Note: the PDK is modified. The flow below ran on IHP SG13G2 with a modified .lib file, in which the cells' delays, pin capacitances and power were randomly rescaled. The results are therefore not those of the original IHP SG13G2. The other PDK files (.lef, .gds, wire RC) are unchanged.

<file path="src/rtl/lane_pkg.sv">
// lane_pkg: shared constants, state type and LFSR helper for the lane blocks.
`timescale 1ns/1ps
package lane_pkg;

    localparam int          LANE_WIDTH = 16;
    localparam logic [15:0] LFSR_TAPS  = 16'hB400;

    typedef enum logic {
        ACTIVE = 1'b0,
        DEAD   = 1'b1
    } lane_state_t;

    // One right-shifting Galois step: feedback bit 0 is XORed into the tap positions.
    function automatic logic [15:0] lfsr_next(input logic [15:0] cur);
        return {1'b0, cur[15:1]} ^ (cur[0] ? LFSR_TAPS : 16'h0000);
    endfunction

endpackage

</file>
<file path="src/rtl/lane_spawn_lfsr.sv">
// lane_spawn_lfsr: tick counter, car-step pulse, traffic LFSR and spawn decision.
// Ports:
//   clk, reset (async active-low)
//   enable      game running
//   speed[7:0]  cycles per car step, 0 freezes
//   run         lane is ACTIVE
//   gl[1:0]     two lowest car cells, used for the gap rule
//   step        combinational pulse in the cycle the cars advance
//   spawn       a new car enters cell 0 on this step
`timescale 1ns/1ps
module lane_spawn_lfsr
    import lane_pkg::*;
#(
    parameter logic [15:0] SEED = 16'hACE1
) (
    input  logic       clk,
    input  logic       reset,
    input  logic       enable,
    input  logic [7:0] speed,
    input  logic       run,
    input  logic [1:0] gl,
    output logic       step,
    output logic       spawn
);

    // An all-zero LFSR would lock up, so a zero seed is replaced.
    localparam logic [15:0] SEED_EFF = (SEED == 16'h0000) ? 16'h0001 : SEED;

    logic [7:0]  cnt_r;
    logic [15:0] lfsr_r;
    logic        count_en_s;
    logic        step_s;

    // Step when the count reaches speed-1; >= tolerates speed dropping mid-count.
    always_comb begin
        count_en_s = enable & (speed != 8'd0) & run;
        step_s     = reset & count_en_s & (cnt_r >= (speed - 8'd1));
    end

    assign step  = step_s;
    // Require two empty cells behind the last car so the lane stays crossable.
    assign spawn = (lfsr_r[1:0] == 2'b00) & ~gl[0] & ~gl[1];

    // Tick counter.
    always_ff @(posedge clk or negedge reset) begin
        if (!reset) begin
            cnt_r <= 8'd0;
        end else if (step_s) begin
            cnt_r <= 8'd0;
        end else if (count_en_s) begin
            cnt_r <= cnt_r + 8'd1;
        end else begin
            cnt_r <= cnt_r;
        end
    end

    // Traffic LFSR advances once per car step.
    always_ff @(posedge clk or negedge reset) begin
        if (!reset) begin
            lfsr_r <= SEED_EFF;
        end else if (step_s) begin
            lfsr_r <= lfsr_next(lfsr_r);
        end else begin
            lfsr_r <= lfsr_r;
        end
    end

endmodule

</file>
<file path="src/rtl/lane_left.sv">
// lane_left: leftward (toward MSB) traffic lane with player tracking and collision.
// Ports:
//   clk, reset (async active-low)
//   enable                 game running
//   up, down, left, right  one-cycle move pulses
//   fabove, fbelow         player position in neighbouring lanes (one-hot or 0)
//   speed[7:0]             cycles per car step, 0 freezes cars
//   rl                     player position in this lane (one-hot or 0)
//   gl                     car lights
//   step                   combinational pulse in the cycle the cars advance
//   lose                   sticky collision flag
`timescale 1ns/1ps
module lane_left
    import lane_pkg::*;
#(
    parameter int          WIDTH = LANE_WIDTH,
    parameter logic [15:0] SEED  = 16'hACE1
) (
    input  logic             clk,
    input  logic             reset,
    input  logic             enable,
    input  logic             up,
    input  logic             down,
    input  logic             left,
    input  logic             right,
    input  logic [WIDTH-1:0] fabove,
    input  logic [WIDTH-1:0] fbelow,
    input  logic [7:0]       speed,
    output logic [WIDTH-1:0] rl,
    output logic [WIDTH-1:0] gl,
    output logic             step,
    output logic             lose
);

    lane_state_t      state_r, state_n;
    logic [WIDTH-1:0] rl_r, rl_n;
    logic [WIDTH-1:0] gl_r, gl_n;
    logic             lose_r, lose_n;
    logic             step_s, spawn_s, run_s, hit_s;

    assign run_s = (state_r == ACTIVE);

    lane_spawn_lfsr #(.SEED(SEED)) u_spawn (
        .clk    (clk),
        .reset  (reset),
        .enable (enable),
        .speed  (speed),
        .run    (run_s),
        .gl     (gl_r[1:0]),
        .step   (step_s),
        .spawn  (spawn_s)
    );

    // Next-state: car shift, collision, and prioritised player moves.
    always_comb begin
        state_n = state_r;
        rl_n    = rl_r;
        gl_n    = gl_r;
        lose_n  = lose_r;
        hit_s   = |(rl_r & gl_r);
        case (state_r)
            ACTIVE: begin
                // Cars and player both commit in the same cycle; an overlap
                // they create is seen on the registered values next cycle.
                if (step_s) begin
                    gl_n = {gl_r[WIDTH-2:0], spawn_s};
                end else begin
                    gl_n = gl_r;
                end
                // Collision is checked even while paused.
                if (hit_s) begin
                    state_n = DEAD;
                    lose_n  = 1'b1;
                end else if (enable) begin
                    if ((left & right) | (left & rl_r[WIDTH-1]) | (right & rl_r[0])) begin
                        rl_n = rl_r;
                    end else if (left) begin
                        rl_n = {rl_r[WIDTH-2:0], 1'b0};
                    end else if (right) begin
                        rl_n = {1'b0, rl_r[WIDTH-1:1]};
                    end else if (up & (fbelow != '0)) begin
                        rl_n = fbelow;
                    end else if (down & (fabove != '0)) begin
                        rl_n = fabove;
                    end else if ((up | down) & (rl_r != '0)) begin
                        rl_n = '0;
                    end else begin
                        rl_n = rl_r;
                    end
                end else begin
                    rl_n = rl_r;
                end
            end
            DEAD: begin
                state_n = DEAD;
                lose_n  = 1'b1;
            end
            default: begin
                state_n = DEAD;
                lose_n  = 1'b1;
            end
        endcase
    end

    // Lane state registers.
    always_ff @(posedge clk or negedge reset) begin
        if (!reset) begin
            state_r <= ACTIVE;
            rl_r    <= '0;
            gl_r    <= '0;
            lose_r  <= 1'b0;
        end else begin
            state_r <= state_n;
            rl_r    <= rl_n;
            gl_r    <= gl_n;
            lose_r  <= lose_n;
        end
    end

    assign rl   = rl_r;
    assign gl   = gl_r;
    assign lose = lose_r;
    assign step = step_s;

endmodule
</file>
<file path="config.mk">
export PLATFORM = ihp-sg13g2
export DESIGN_NAME = lane_left
export DESIGN_NICKNAME = d
export VERILOG_FILES = /design/src/rtl/lane_pkg.sv /design/src/rtl/lane_spawn_lfsr.sv /design/src/rtl/lane_left.sv
export SDC_FILE = /design/constraint.sdc
export NUM_CORES = 1
export LEC_CHECK = 0
export BUFFER_PORTS_ARGS = -buffer_cell sg13g2_buf_2
export CAP_MARGIN = 10
export CORE_MARGIN = 25
export CORE_UTILIZATION = 54
export CTS_CLUSTER_SIZE = 7
export DETAILED_ROUTE_END_ITERATION = 12
export LIB_FILES = /design/modified/sg13g2_stdcell_typ_1p20V_25C.lib
export PLACE_DENSITY = 0.88
export SYNTH_ARGS = -nofsm -noshare
export SYNTH_HDL_FRONTEND = slang
export SYNTH_HIERARCHICAL = 1
export SYNTH_SLANG_ARGS = --single-unit
</file>
<file path="constraint.sdc">
create_clock -name clk -period 5.7 [get_ports clk]
set_input_delay 0.57 -clock clk [delete_from_list [all_inputs] [get_ports clk]]
set_output_delay 0.57 -clock clk [all_outputs]
set_load 0.05 [all_outputs]
</file>
<file path="ihp-sg13g2_excerpts/config.mk">
# From ihp-sg13g2/config.mk (excerpt)
# The design's config.mk overrides what is set with ?=.
export DONT_USE_CELLS += \
sg13g2_lgcp_1 \
sg13g2_sighold \
sg13g2_slgcp_1 \
sg13g2_dfrbp_2
export IO_PLACER_V ?= Metal2
export IO_PLACER_H ?= Metal3
export MIN_ROUTING_LAYER    ?= Metal2
export MAX_ROUTING_LAYER    ?= Metal5
</file>
<file path="ihp-sg13g2_excerpts/tech.lef">
# From ihp-sg13g2/lef/sg13g2_tech.lef (excerpt)
LAYER Metal2
  TYPE ROUTING ;
  DIRECTION VERTICAL ;
  PITCH 0.48 ;
  WIDTH 0.20 ;
END Metal2
LAYER Metal3
  TYPE ROUTING ;
  DIRECTION HORIZONTAL ;
  PITCH 0.42 ;
  WIDTH 0.20 ;
END Metal3
LAYER Metal4
  TYPE ROUTING ;
  DIRECTION VERTICAL ;
  PITCH 0.48 ;
  WIDTH 0.20 ;
END Metal4
LAYER Metal5
  TYPE ROUTING ;
  DIRECTION HORIZONTAL ;
  PITCH 0.42 ;
  WIDTH 0.20 ;
END Metal5
# From ihp-sg13g2/lef/sg13g2_stdcell.lef (excerpt)
SITE CoreSite
  CLASS CORE ;
  SIZE 0.48 BY 3.78 ;
END CoreSite
</file>
<file path="ihp-sg13g2_excerpts/setRC.tcl">
# From ihp-sg13g2/setRC.tcl (excerpt)
# kohm/um and pF/um, for estimates until the routed wires are extracted.
set_layer_rc -layer Metal2 -resistance 2.53519E-03 -capacitance 1.69121E-04
set_layer_rc -layer Metal3 -resistance 1.54329E-03 -capacitance 1.82832E-04
set_layer_rc -layer Metal4 -resistance 6.31424E-04 -capacitance 1.66454E-04
set_layer_rc -layer Metal5 -resistance 6.84051E-04 -capacitance 8.57431E-05
set_wire_rc -signal -resistance 2.07259E-03 -capacitance 1.73072E-04
set_wire_rc -clock -resistance 2.48603E-03 -capacitance 1.44812E-04
</file>
<file path="ihp-sg13g2_excerpts/modified/cells.lib">
/* modified .lib: these are not the original PDK's values */
/* An excerpt, not the whole library; the values are the modified ones that the flow read. Cells:
   for some kinds of gate, the type with the most instances after synthesis. It also covers part of
   the worst setup path after layout. Some of that path's arcs have their delay table, with only the
   index points near the path's slews and loads. The other tables are samples, cut to their first
   index points. Everything else is left out. */
/* /design/modified/sg13g2_stdcell_typ_1p20V_25C.lib (modified) */
library (sg13g2_stdcell_typ_1p20V_25C) {
  delay_model : table_lookup;
  capacitive_load_unit (1,pf);
  leakage_power_unit : "1pW";
  time_unit : "1ns";
  voltage_unit : "1V";
  nom_voltage : 1.2;
  power_lut_template (POWER_7x7ds1) {
    variable_1 : input_transition_time;
    variable_2 : total_output_net_capacitance;
  }
  lu_table_template (TIMING_DELAY_7x7ds1) {
    variable_1 : input_net_transition;
    variable_2 : total_output_net_capacitance;
  }
  power_lut_template (passive_POWER_7x1ds1) {
    variable_1 : input_transition_time;
  }
  cell (sg13g2_a21oi_2) {
    area : 14.5152;
    pin (Y) {
      direction : "output";
      function : "!((A1*A2)+B1)";
      timing () {
        related_pin : "A1";
        timing_sense : negative_unate;
        timing_type : combinational;
        cell_rise (TIMING_DELAY_7x7ds1) {
          index_1 ("0.0966, 0.174");
          index_2 ("0.001, 0.0468");
          values ( \
            "0.0720088, 0.225656", \
            "0.0858564, 0.254682" \
          );
        }
      }
    }
    pin (A1) {
      direction : "input";
      capacitance : 0.00645247;
    }
    pin (A2) {
      direction : "input";
      capacitance : 0.00674911;
    }
    pin (B1) {
      direction : "input";
      capacitance : 0.00626052;
    }
  }
  cell (sg13g2_a22oi_1) {
    area : 10.8486;
    cell_leakage_power : 197.188;
    pin (Y) {
      direction : "output";
      function : "!((A1*A2)+(B1*B2))";
    }
    pin (A1) {
      direction : "input";
      capacitance : 0.00344501;
    }
    pin (A2) {
      direction : "input";
      capacitance : 0.00343622;
    }
    pin (B1) {
      direction : "input";
      capacitance : 0.00337204;
    }
    pin (B2) {
      direction : "input";
      capacitance : 0.00334708;
    }
  }
  cell (sg13g2_and2_1) {
    area : 9.072;
    cell_leakage_power : 247.698;
    pin (X) {
      direction : "output";
      function : "(A*B)";
      timing () {
        related_pin : "A";
        timing_sense : positive_unate;
        timing_type : combinational;
        cell_rise (TIMING_DELAY_7x7ds1) {
          index_1 ("0.0186, 0.0966");
          index_2 ("0.001, 0.0234");
          values ( \
            "0.0901646, 0.183712", \
            "0.133943, 0.228813" \
          );
        }
      }
    }
    pin (A) {
      direction : "input";
      capacitance : 0.00355958;
    }
    pin (B) {
      direction : "input";
      capacitance : 0.00355057;
    }
  }
  cell (sg13g2_buf_1) {
    area : 7.2576;
    cell_leakage_power : 104.801;
    pin (X) {
      direction : "output";
      function : "A";
    }
    pin (A) {
      direction : "input";
      capacitance : 0.00228602;
    }
  }
  cell (sg13g2_buf_2) {
    area : 9.072;
    pin (X) {
      direction : "output";
      function : "A";
      timing () {
        related_pin : "A";
        timing_sense : positive_unate;
        timing_type : combinational;
        cell_rise (TIMING_DELAY_7x7ds1) {
          index_1 ("0.174, 0.3294");
          index_2 ("0.0468, 0.078");
          values ( \
            "0.329442, 0.405188", \
            "0.39741, 0.471923" \
          );
        }
      }
    }
    pin (A) {
      direction : "input";
      capacitance : 0.00264545;
    }
  }
  cell (sg13g2_dfrbpq_1) {
    area : 48.9888;
    cell_leakage_power : 730.038;
    pin (Q) {
      direction : "output";
      function : "IQ";
      timing () {
        related_pin : "CLK";
        timing_sense : non_unate;
        timing_type : rising_edge;
        cell_rise (TIMING_DELAY_7x7ds1) {
          index_1 ("0.0186, 0.0966");
          index_2 ("0.039, 0.0648");
          values ( \
            "0.452931, 0.575829", \
            "0.518359, 0.640645" \
          );
        }
      }
    }
    pin (CLK) {
      direction : "input";
      capacitance : 0.0026312;
      internal_power () {
        rise_power (passive_POWER_7x1ds1) {
          index_1 ("0.0186, 0.0966, 0.174");
          values ( \
            "0.0101631, 0.00980766, 0.00983195" \
          );
        }
      }
    }
    pin (D) {
      direction : "input";
      capacitance : 0.00134864;
    }
    pin (RESET_B) {
      direction : "input";
      capacitance : 0.00483233;
    }
    ff (IQ,IQN) {
      clear : "RESET_B'";
      clocked_on : "CLK";
      next_state : "D";
    }
  }
  cell (sg13g2_inv_1) {
    area : 5.4432;
    cell_leakage_power : 64.2633;
    pin (Y) {
      direction : "output";
      function : "!(A)";
      timing () {
        related_pin : "A";
        timing_sense : negative_unate;
        timing_type : combinational;
        cell_rise (TIMING_DELAY_7x7ds1) {
          index_1 ("0.0186, 0.0966, 0.174");
          index_2 ("0.001, 0.0234, 0.039");
          values ( \
            "0.0211816, 0.0874438, 0.131981", \
            "0.0410284, 0.1312, 0.177512", \
            "0.0509431, 0.165861, 0.217574" \
          );
        }
      }
    }
    pin (A) {
      direction : "input";
      capacitance : 0.00387106;
    }
  }
  cell (sg13g2_mux2_1) {
    area : 18.144;
    cell_leakage_power : 357.192;
    pin (X) {
      direction : "output";
      function : "(!S*A0)+(S*A1)";
      timing () {
        related_pin : "A0";
        timing_sense : positive_unate;
        timing_type : combinational;
        cell_rise (TIMING_DELAY_7x7ds1) {
          index_1 ("0.0186, 0.0966, 0.174");
          index_2 ("0.001, 0.0234");
          values ( \
            "0.103424, 0.195873", \
            "0.149915, 0.242799", \
            "0.181552, 0.275605" \
          );
        }
      }
      internal_power () {
        related_pin : "S";
        rise_power (POWER_7x7ds1) {
          index_1 ("0.0186, 0.0966");
          index_2 ("0.001, 0.0234, 0.039");
          values ( \
            "0.00780602, 0.00813334, 0.00815699", \
            "0.00772747, 0.00803819, 0.00808841" \
          );
        }
      }
    }
    pin (A0) {
      direction : "input";
      capacitance : 0.00269713;
    }
    pin (A1) {
      direction : "input";
      capacitance : 0.00279807;
    }
    pin (S) {
      direction : "input";
      capacitance : 0.0048988;
    }
  }
  cell (sg13g2_nand3_1) {
    area : 9.072;
    cell_leakage_power : 129.034;
    pin (Y) {
      direction : "output";
      function : "!(A*B*C)";
      timing () {
        related_pin : "B";
        timing_sense : negative_unate;
        timing_type : combinational;
        cell_fall (TIMING_DELAY_7x7ds1) {
          index_1 ("0.0966, 0.174");
          index_2 ("0.001, 0.0234, 0.039");
          values ( \
            "0.101505, 0.285523, 0.405165", \
            "0.123439, 0.325902, 0.447633" \
          );
        }
      }
      internal_power () {
        related_pin : "C";
        rise_power (POWER_7x7ds1) {
          index_1 ("0.0186, 0.0966");
          index_2 ("0.001, 0.0234");
          values ( \
            "0.00146687, 0.00147431", \
            "0.00133445, 0.00140776" \
          );
        }
      }
    }
    pin (A) {
      direction : "input";
      capacitance : 0.00362851;
    }
    pin (B) {
      direction : "input";
      capacitance : 0.00379196;
    }
    pin (C) {
      direction : "input";
      capacitance : 0.00375375;
    }
  }
  cell (sg13g2_nor4_1) {
    area : 10.8864;
    cell_leakage_power : 134.678;
    pin (Y) {
      direction : "output";
      function : "!(A+B+C+D)";
      timing () {
        related_pin : "A";
        timing_sense : negative_unate;
        timing_type : combinational;
        cell_rise (TIMING_DELAY_7x7ds1) {
          index_1 ("0.0186, 0.0966");
          index_2 ("0.001, 0.0234");
          values ( \
            "0.140203, 0.462948", \
            "0.170805, 0.494494" \
          );
        }
      }
    }
    pin (A) {
      direction : "input";
      capacitance : 0.00316595;
    }
    pin (B) {
      direction : "input";
      capacitance : 0.00318318;
    }
    pin (C) {
      direction : "input";
      capacitance : 0.00315067;
    }
    pin (D) {
      direction : "input";
      capacitance : 0.00300255;
    }
  }
  cell (sg13g2_o21ai_1) {
    area : 9.072;
    cell_leakage_power : 215.288;
    pin (Y) {
      direction : "output";
      function : "!((A1+A2)*B1)";
      timing () {
        related_pin : "A1";
        timing_sense : negative_unate;
        timing_type : combinational;
        cell_rise (TIMING_DELAY_7x7ds1) {
          index_1 ("0.0186, 0.0966");
          index_2 ("0.001, 0.0234");
          values ( \
            "0.0942465, 0.315314", \
            "0.134441, 0.361005" \
          );
        }
      }
      timing () {
        related_pin : "A2";
        timing_sense : negative_unate;
        timing_type : combinational;
        cell_rise (TIMING_DELAY_7x7ds1) {
          index_1 ("0.0186, 0.0966, 0.174, 0.3294");
          index_2 ("0.001, 0.0234, 0.039");
          values ( \
            "0.0824622, 0.305073, 0.456468", \
            "0.123935, 0.355309, 0.5072", \
            "0.153044, 0.404381, 0.556889", \
            "0.19504, 0.495604, 0.657099" \
          );
        }
      }
    }
    pin (A1) {
      direction : "input";
      capacitance : 0.00445045;
    }
    pin (A2) {
      direction : "input";
      capacitance : 0.00440959;
    }
    pin (B1) {
      direction : "input";
      capacitance : 0.00423671;
    }
  }
  cell (sg13g2_or2_1) {
    area : 9.072;
    cell_leakage_power : 152.81;
    pin (X) {
      direction : "output";
      function : "(A+B)";
      timing () {
        related_pin : "A";
        timing_sense : positive_unate;
        timing_type : combinational;
        cell_rise (TIMING_DELAY_7x7ds1) {
          index_1 ("0.0186, 0.0966");
          index_2 ("0.001, 0.0234, 0.039");
          values ( \
            "0.0529847, 0.115001, 0.155828", \
            "0.0879186, 0.150426, 0.191303" \
          );
        }
      }
    }
    pin (A) {
      direction : "input";
      capacitance : 0.00244406;
    }
    pin (B) {
      direction : "input";
      capacitance : 0.00227415;
    }
  }
  cell (sg13g2_xnor2_1) {
    area : 14.5152;
    cell_leakage_power : 315.523;
    pin (Y) {
      direction : "output";
      function : "!(A^B)";
      timing () {
        related_pin : "A";
        timing_sense : non_unate;
        timing_type : combinational;
        cell_rise (TIMING_DELAY_7x7ds1) {
          index_1 ("0.0186, 0.0966");
          index_2 ("0.001, 0.0234, 0.039");
          values ( \
            "0.0685391, 0.234883, 0.348197", \
            "0.103242, 0.275415, 0.389188" \
          );
        }
      }
    }
    pin (A) {
      direction : "input";
      capacitance : 0.00573423;
    }
    pin (B) {
      direction : "input";
      capacitance : 0.00519008;
    }
  }
}
</file>
The following results are with the modified .lib, not the original.
# [After elaboration in Yosys (flattened, before gate mapping)]
# Index checks and enable logic that the tools add are counted.
[word_totals] mem_bits_ro=0 out_inout_bits=34 mem_bits_rw=0 inputBits=47 regBits=58 latchBits=0 elab_cells=54 memories=0
[op_classes] mul=0 n_eq_ne=1 magnitude_cmp=1 div=0 n_addsub=2 n_reduce_logical=10 muxes=12 bitwise_logic=22 n_shift=0
[ops] op="$mux 16" count=6
[ops] op="$reduce_bool 16->1" count=3
[ops] op="$and 16x16->16" count=1
[ops] op="$mux 8" count=2
[ops] op="$reduce_or 16->1" count=1
[ops] op="$xor 15x16->16" count=1
[ops] op="$and 1x1->1" count=12
[ops] op="$add 8x1->8 const B" count=1
[ops] op="$ge 8x8->1" count=1
[ops] op="$reduce_bool 8->1" count=1
[ops] op="$sub 8x1->8 const B" count=1
[ops] op="$not 1->1" count=5
[ops] op="$reduce_and 5->1" count=1
[ops] op="$reduce_bool 5->1" count=1
[ops] op="$pmux 1 s2" count=2
[ops] op="$or 1x1->1" count=3
[ops] op="$logic_not 2->1" count=1
[ops] op="$mux 1" count=2
[ops] op="$ne 2x2->1 const B" count=1
[ops] op="$reduce_and 2->1" count=1
[ops] op="$reduce_bool 2->1" count=1

# [Logic depth before layout (Yosys ltp)]
[logic_depth] word_depth=7 mapped_depth=12

# [Cells and area by module]
# Netlist, hierarchy kept.
[modules_own_cells] mod="lane_left" area_per_inst_um2=3722.4 cells_per_inst=207 n_inst=1 seq_area_each_um2=1665.6
[modules_own_cells] mod="lane_spawn_lfsr" area_per_inst_um2=2469.4 cells_per_inst=143 n_inst=1 seq_area_each_um2=1175.7

# [Worst setup path after synthesis]
# OpenSTA, ideal clock, no wires.
[synth_timing] path_kind="input-to-reg" start="input speed[2]" end="register gl_r[0] (netlist: gl[0])" n_path_buf=4 required_time_ns=5.479 setup_time_ns=0.221 arrival_time_ns=2.955 cell_stages=12 path_slack_ns=2.525 path_cell_list="or4_1 > buf_4 > or2_1 > buf_4 > a21o_1 > a221oi_1 > o21ai_1 > a21oi_2 > buf_8 > nand2_1 > buf_1 > mux2_1"
[synth_via] elab_chain_len=6
[synth_lines] element="start: declaration" line_no="lane_left.sv:28" text="input logic [7:0] speed,"
[synth_lines] element="parallel branches: the longest is 4 deep, another holds $sub 8x1->8"
[synth_lines] element="$and 1x1->1 *" line_no="lane_spawn_lfsr.sv:37" text="step_s = reset & count_en_s & (cnt_r >= (speed - 8'd1));"
[synth_lines] element="net step" line_no="lane_left.sv:31" text="output logic step,"
[synth_lines] element="$reduce_and 2->1 (no source line) *"
[synth_lines] element="end signal: assignment" line_no="lane_left.sv:115" text="gl_r <= gl_n;"
[synth_lines] element="end: declaration" line_no="lane_left.sv:37" text="logic [WIDTH-1:0] gl_r, gl_n;"
# Mark *: on every way through the listed nets, which the timed path passes.
# A chain may end at the register's enable or synchronous reset.

# [Worst setup path in the final report]
[layout_timing] start="register u_spawn.cnt_r[0]" end="output step"
[layout_via] elab_chain_len=2
[layout_lines] element="start: declaration" line_no="lane_spawn_lfsr.sv:29" text="logic [7:0] cnt_r;"
[layout_lines] element="start signal: assignment" line_no="lane_spawn_lfsr.sv:51" text="cnt_r <= cnt_r + 8'd1;"
[layout_lines] element="start signal: assignment" line_no="lane_spawn_lfsr.sv:53" text="cnt_r <= cnt_r;"
[layout_lines] element="$ge 8x8->1" line_no="lane_spawn_lfsr.sv:37"
[layout_lines] element="$and 1x1->1" line_no="lane_spawn_lfsr.sv:37"
[layout_lines] element="end: declaration" line_no="lane_left.sv:31"
# Every way passes these cells.

# [Cells and area after synthesis, for the excerpt's cell types]
[synth_cell_usage] cell="dfrbpq_1" count=58 area_um2=2841.4
[synth_cell_usage] cell="mux2_1" count=49 area_um2=889.1
[synth_cell_usage] cell="nand3_1" count=35 area_um2=317.5
[synth_cell_usage] cell="a22oi_1" count=20 area_um2=217.0
[synth_cell_usage] cell="inv_1" count=19 area_um2=103.4
[synth_cell_usage] cell="nor4_1" count=12 area_um2=130.6
[synth_cell_usage] cell="o21ai_1" count=11 area_um2=99.8
[synth_cell_usage] cell="buf_1" count=9 area_um2=65.3
[synth_cell_usage] cell="buf_2" count=7 area_um2=63.5
[synth_cell_usage] cell="or2_1" count=7 area_um2=63.5
[synth_cell_usage] cell="xnor2_1" count=5 area_um2=72.6
[synth_cell_usage] cell="and2_1" count=3 area_um2=27.2
[synth_cell_usage] cell="a21oi_2" count=2 area_um2=29.0
[synth_cell_usage] cell="types not in the excerpt (17)" count=113 area_um2=1271.9
[synth_cell_usage] cell="all cells" count=350 area_um2=6191.8

# [Slew, load and delay along the final worst setup path]
# With extracted wires. A load is pins plus wire; the timer also models wire resistance, so a delay can differ from the table's value at that load.
[layout_launch] path_kind="reg-to-output" launch_clk_at_ns=0.6155
[layout_path_arcs] cell="dfrbpq_1" arc="CLK to Q" edge_in_out="rise to rise" wire_delay_in_ns=0.0000 input_transition_ns=0.0628 fanout=8 load_pF=0.0399 arc_delay_ns=0.4940 t_out_ns=1.1095
[layout_path_arcs] cell="nand2b_1" arc="B to Y" edge_in_out="rise to fall" wire_delay_in_ns=0.0002 input_transition_ns=0.2848 fanout=1 load_pF=0.0049 arc_delay_ns=0.1465 t_out_ns=1.2561
[layout_path_arcs] cell="o21ai_1" arc="A1 to Y" edge_in_out="fall to rise" wire_delay_in_ns=0.0000 input_transition_ns=0.0946 fanout=1 load_pF=0.0046 arc_delay_ns=0.1701 t_out_ns=1.4262
[layout_path_arcs] cell="a221oi_1" arc="C1 to Y" edge_in_out="rise to fall" wire_delay_in_ns=0.0000 input_transition_ns=0.1211 fanout=3 load_pF=0.0175 arc_delay_ns=0.1212 t_out_ns=1.5475
[layout_path_arcs] cell="o21ai_1" arc="A2 to Y" edge_in_out="fall to rise" wire_delay_in_ns=0.0003 input_transition_ns=0.1606 fanout=1 load_pF=0.0051 arc_delay_ns=0.1935 t_out_ns=1.7412
[layout_path_arcs] cell="nand3_1" arc="B to Y" edge_in_out="rise to fall" wire_delay_in_ns=0.0000 input_transition_ns=0.1474 fanout=1 load_pF=0.0076 arc_delay_ns=0.1736 t_out_ns=1.9149
[layout_path_arcs] cell="a21oi_2" arc="A1 to Y" edge_in_out="fall to rise" wire_delay_in_ns=0.0001 input_transition_ns=0.1450 fanout=6 load_pF=0.0360 arc_delay_ns=0.2052 t_out_ns=2.1201
[layout_path_arcs] cell="buf_2" arc="A to X" edge_in_out="rise to rise" wire_delay_in_ns=0.0004 input_transition_ns=0.1910 fanout=1 load_pF=0.0527 arc_delay_ns=0.3507 t_out_ns=2.4712
[layout_capture] arrival_time_ns=2.4720 required_time_ns=5.1300 path_slack_ns=2.6580

The following results are with the modified .lib, not the original.
==> reports/metrics.yaml <==
yosys:
  syn-num-nets: 397
  synth_common_cells: "58 x dfrbpq_1, 49 x mux2_1, 35 x nand3_1"
  ys.flop_type: "dfrbpq_1"
  ys_top_cells_by_area: "dfrbpq_1 46%, mux2_1 14%, nand3_1 5.1%"
  synth.most_common_cell: "dfrbpq_1"
  syn_area_mm2: 0.00619
  yosysTopAreaCellShare_pct: 45.9
  ys_seq_area_share_pct: 45.9
  yosysTopAreaCell: "dfrbpq_1"
  ys_types: 30
  avgSynthCellArea_um2: 17.7
  ys_ff_latch: 58
  synthCells: 350
  yosysWarnings: 4
placement:
  hpwl_um: 10800
  port_buffers: 80
  dpl-instance-area_mm2: 0.00692
  routabilityCongestion: 0.533
  dp.cells: 443
cts:
  root_buffer: "buf_4"
  cts-buffers-inserted: 17
  post-cts-setup-buffers: 0
  cts.path.max_buffers: 2
  clk_latency_ps: 620
  htreeDepth: 4
  cts.sinks: 58
  cts_tree: "built"
  clkSlewWorstSetupHoldPaths_ps: 60
  post_cts_resized: 0
  ctsHoldBuffers: 0
setup_path:
  cp_max_fo: 8
  worstPathRequired_ps: 5130
  reg2reg_depth: 9
  r2r-start: "u_spawn/cnt_r[0]"
  end_kind: "output port"
  path_class: "reg2out"
  rrSetupSlack_ps: 3170
  start_kind: "flip-flop"
  cp.arrival_ps: 2470
  r2r_end: "gl[6]"
grt:
  grt_usage_pct: 8.02
  grt_pass1_vias: 3146
  grt-ovfl-total: 0
  grt_first_pass_wirelength_um: 22000
  grt_max_degree: 17
  antenna_found_initial: 0
timing:
  tightest_slew_ps: 404
  tns_ps: 0
  drv_fanout: 1
  fin_skew_ps: 2.95
  hold_violations: 0
  layout_worst_path_cycle_share_pct: 53.4
  rsz0062_at_grt: "no"
  clock.fmax_mhz: 329
  setup_viol: 0
  relSlewSlack_pct: 83.9
  min_period_ps: 3040
  drv_slew: 0
drt:
  drt_wl_total_um: 14100
  wl_per_cell_um: 30.3
  dr_wl_metal3_um: 5740
  drc: 0
  dr_wl_metal4_um: 787
  avgViaCountPerCell: 6.84
  dr.pass1.iters: 4
  drt_iter0_markers: 293
  num_vias: 3188
  ant_nets: 0
  metal2Wirelength_um: 7570
worst_hold_path:
  hold_class: "in2async"
die:
  die-area_mm2: 0.0247
  die_w_um: 157
  coreArea_mm2: 0.0109
  taps: 0
  start_util_pct: 56.9
  num_io_pins: 81
  rows: 27
  die_h_um: 157
final_layout:
  diodes: 0
  syn_to_final_growth_pct: 19.0
  instances_no_fill: 466
  fillers: 491
  final_nets: 509
  stdcell_area_mm2: 0.00737
  layout-drive-gt1-share_pct: 23.2
power_and_ir_drop:
  p_total_mw: 1.52
  vdd_drop_max_uv: 2020
  p_leak_nw: 416
  p_per_area_mw_per_mm2: 207
outcome:
  violations: "max-fanout violations"
  status: "finished with violations"
run:
  drv_cap: 0
==> kinds of logic after synthesis <==
| family | count (synthesis) | share of synthesized area (%) |
|---|---|---|
| flops | 58 | 45.9 |
| mux | 49 | 14.4 |
| buf+inv | 42 | 5.83 |
| xor+xnor | 10 | 2.34 |
| compound gates | 66 | 12.0 |
| simple gates | 125 | 19.6 |
==> metrics by stage <==
step / hold slack (ps) / utilization (%) / worst slack [ps]
final: 370 / 67.8 / 2660
after global routing: 347 / 67.8 / 2510
after CTS: 356 / 67.8 / 2680
after detailed placement: 449 / 63.6 / 2750
after global placement: 444 / 63.6 / 2850
after floorplan: 486 / - / 2520
==> layout make-up <==
class	instances	area (um2)	share of cell area (%)
Clock buffer	23	446	6.06
Inverter	19	103	1.40
Multi-Input combinational cell	250	2990	40.6
Sequential cell	58	2840	38.6
Timing Repair Buffer	116	987	13.4
==> routing by layer <==
layer	up-vias	track usage, %	part of all wire (%)
Metal5	-	0	0.078
Metal4	2	0.337	5.6
Metal3	128	11.2	41
Metal2	1482	21.8	54
Metal1	1576	-	-
==> flip-flops by register name, indices dropped and copies added, names as in the netlist <==
signal and cells:
lose 1, u_spawn/lfsr_r 16, state_r 1, rl 16, u_spawn/cnt_r 8, gl 16
==> worst max path at each step <==
stage / end / cells after the start / startpoint / slack (ps)
global route: step / 7 / u_spawn/cnt_r[0] / 2510
detailed placement: gl[3] / 10 / speed[2] / 2750
finish: step / 7 / u_spawn/cnt_r[0] / 2660
CTS: step / 7 / u_spawn/cnt_r[0] / 2680
global placement: gl[1] / 10 / speed[2] / 2850
floorplan: gl[0] / 12 / speed[2] / 2520
==> power breakdown <==
part           internal, mW  switching, mW
logic                 0.149          0.226
registers             0.669          0.112
clock network         0.255          0.114
==> critical path, cell delays in order (launching register included) <==
cell,delay [ps]
dfrbpq_1,490
nand2b_1,150
o21ai_1,170
a221oi_1,120
o21ai_1,190
nand3_1,170
a21oi_2,210
buf_2,350
==> placed cells by master (no fill, tap or decap), drive strengths merged <==
cell	Yosys	final
buf	23	139
dfrbpq	58	58
mux2	49	49
nand3	35	35
a22oi	20	20
nand4	20	20
inv	19	19
a21o	18	18
nor4	15	15
nand2	12	12
nor2	11	11
o21ai	11	11
a21oi	11	11
nor2b	7	7
or2	7	7
a221oi	6	6
nor3	6	6
xnor2	5	5
xor2	5	5
nand2b	4	4
and2	3	3
and4	2	2
and3	1	1
or4	1	1
nand3b	1	1
Power figures use the tool's default switching activity.
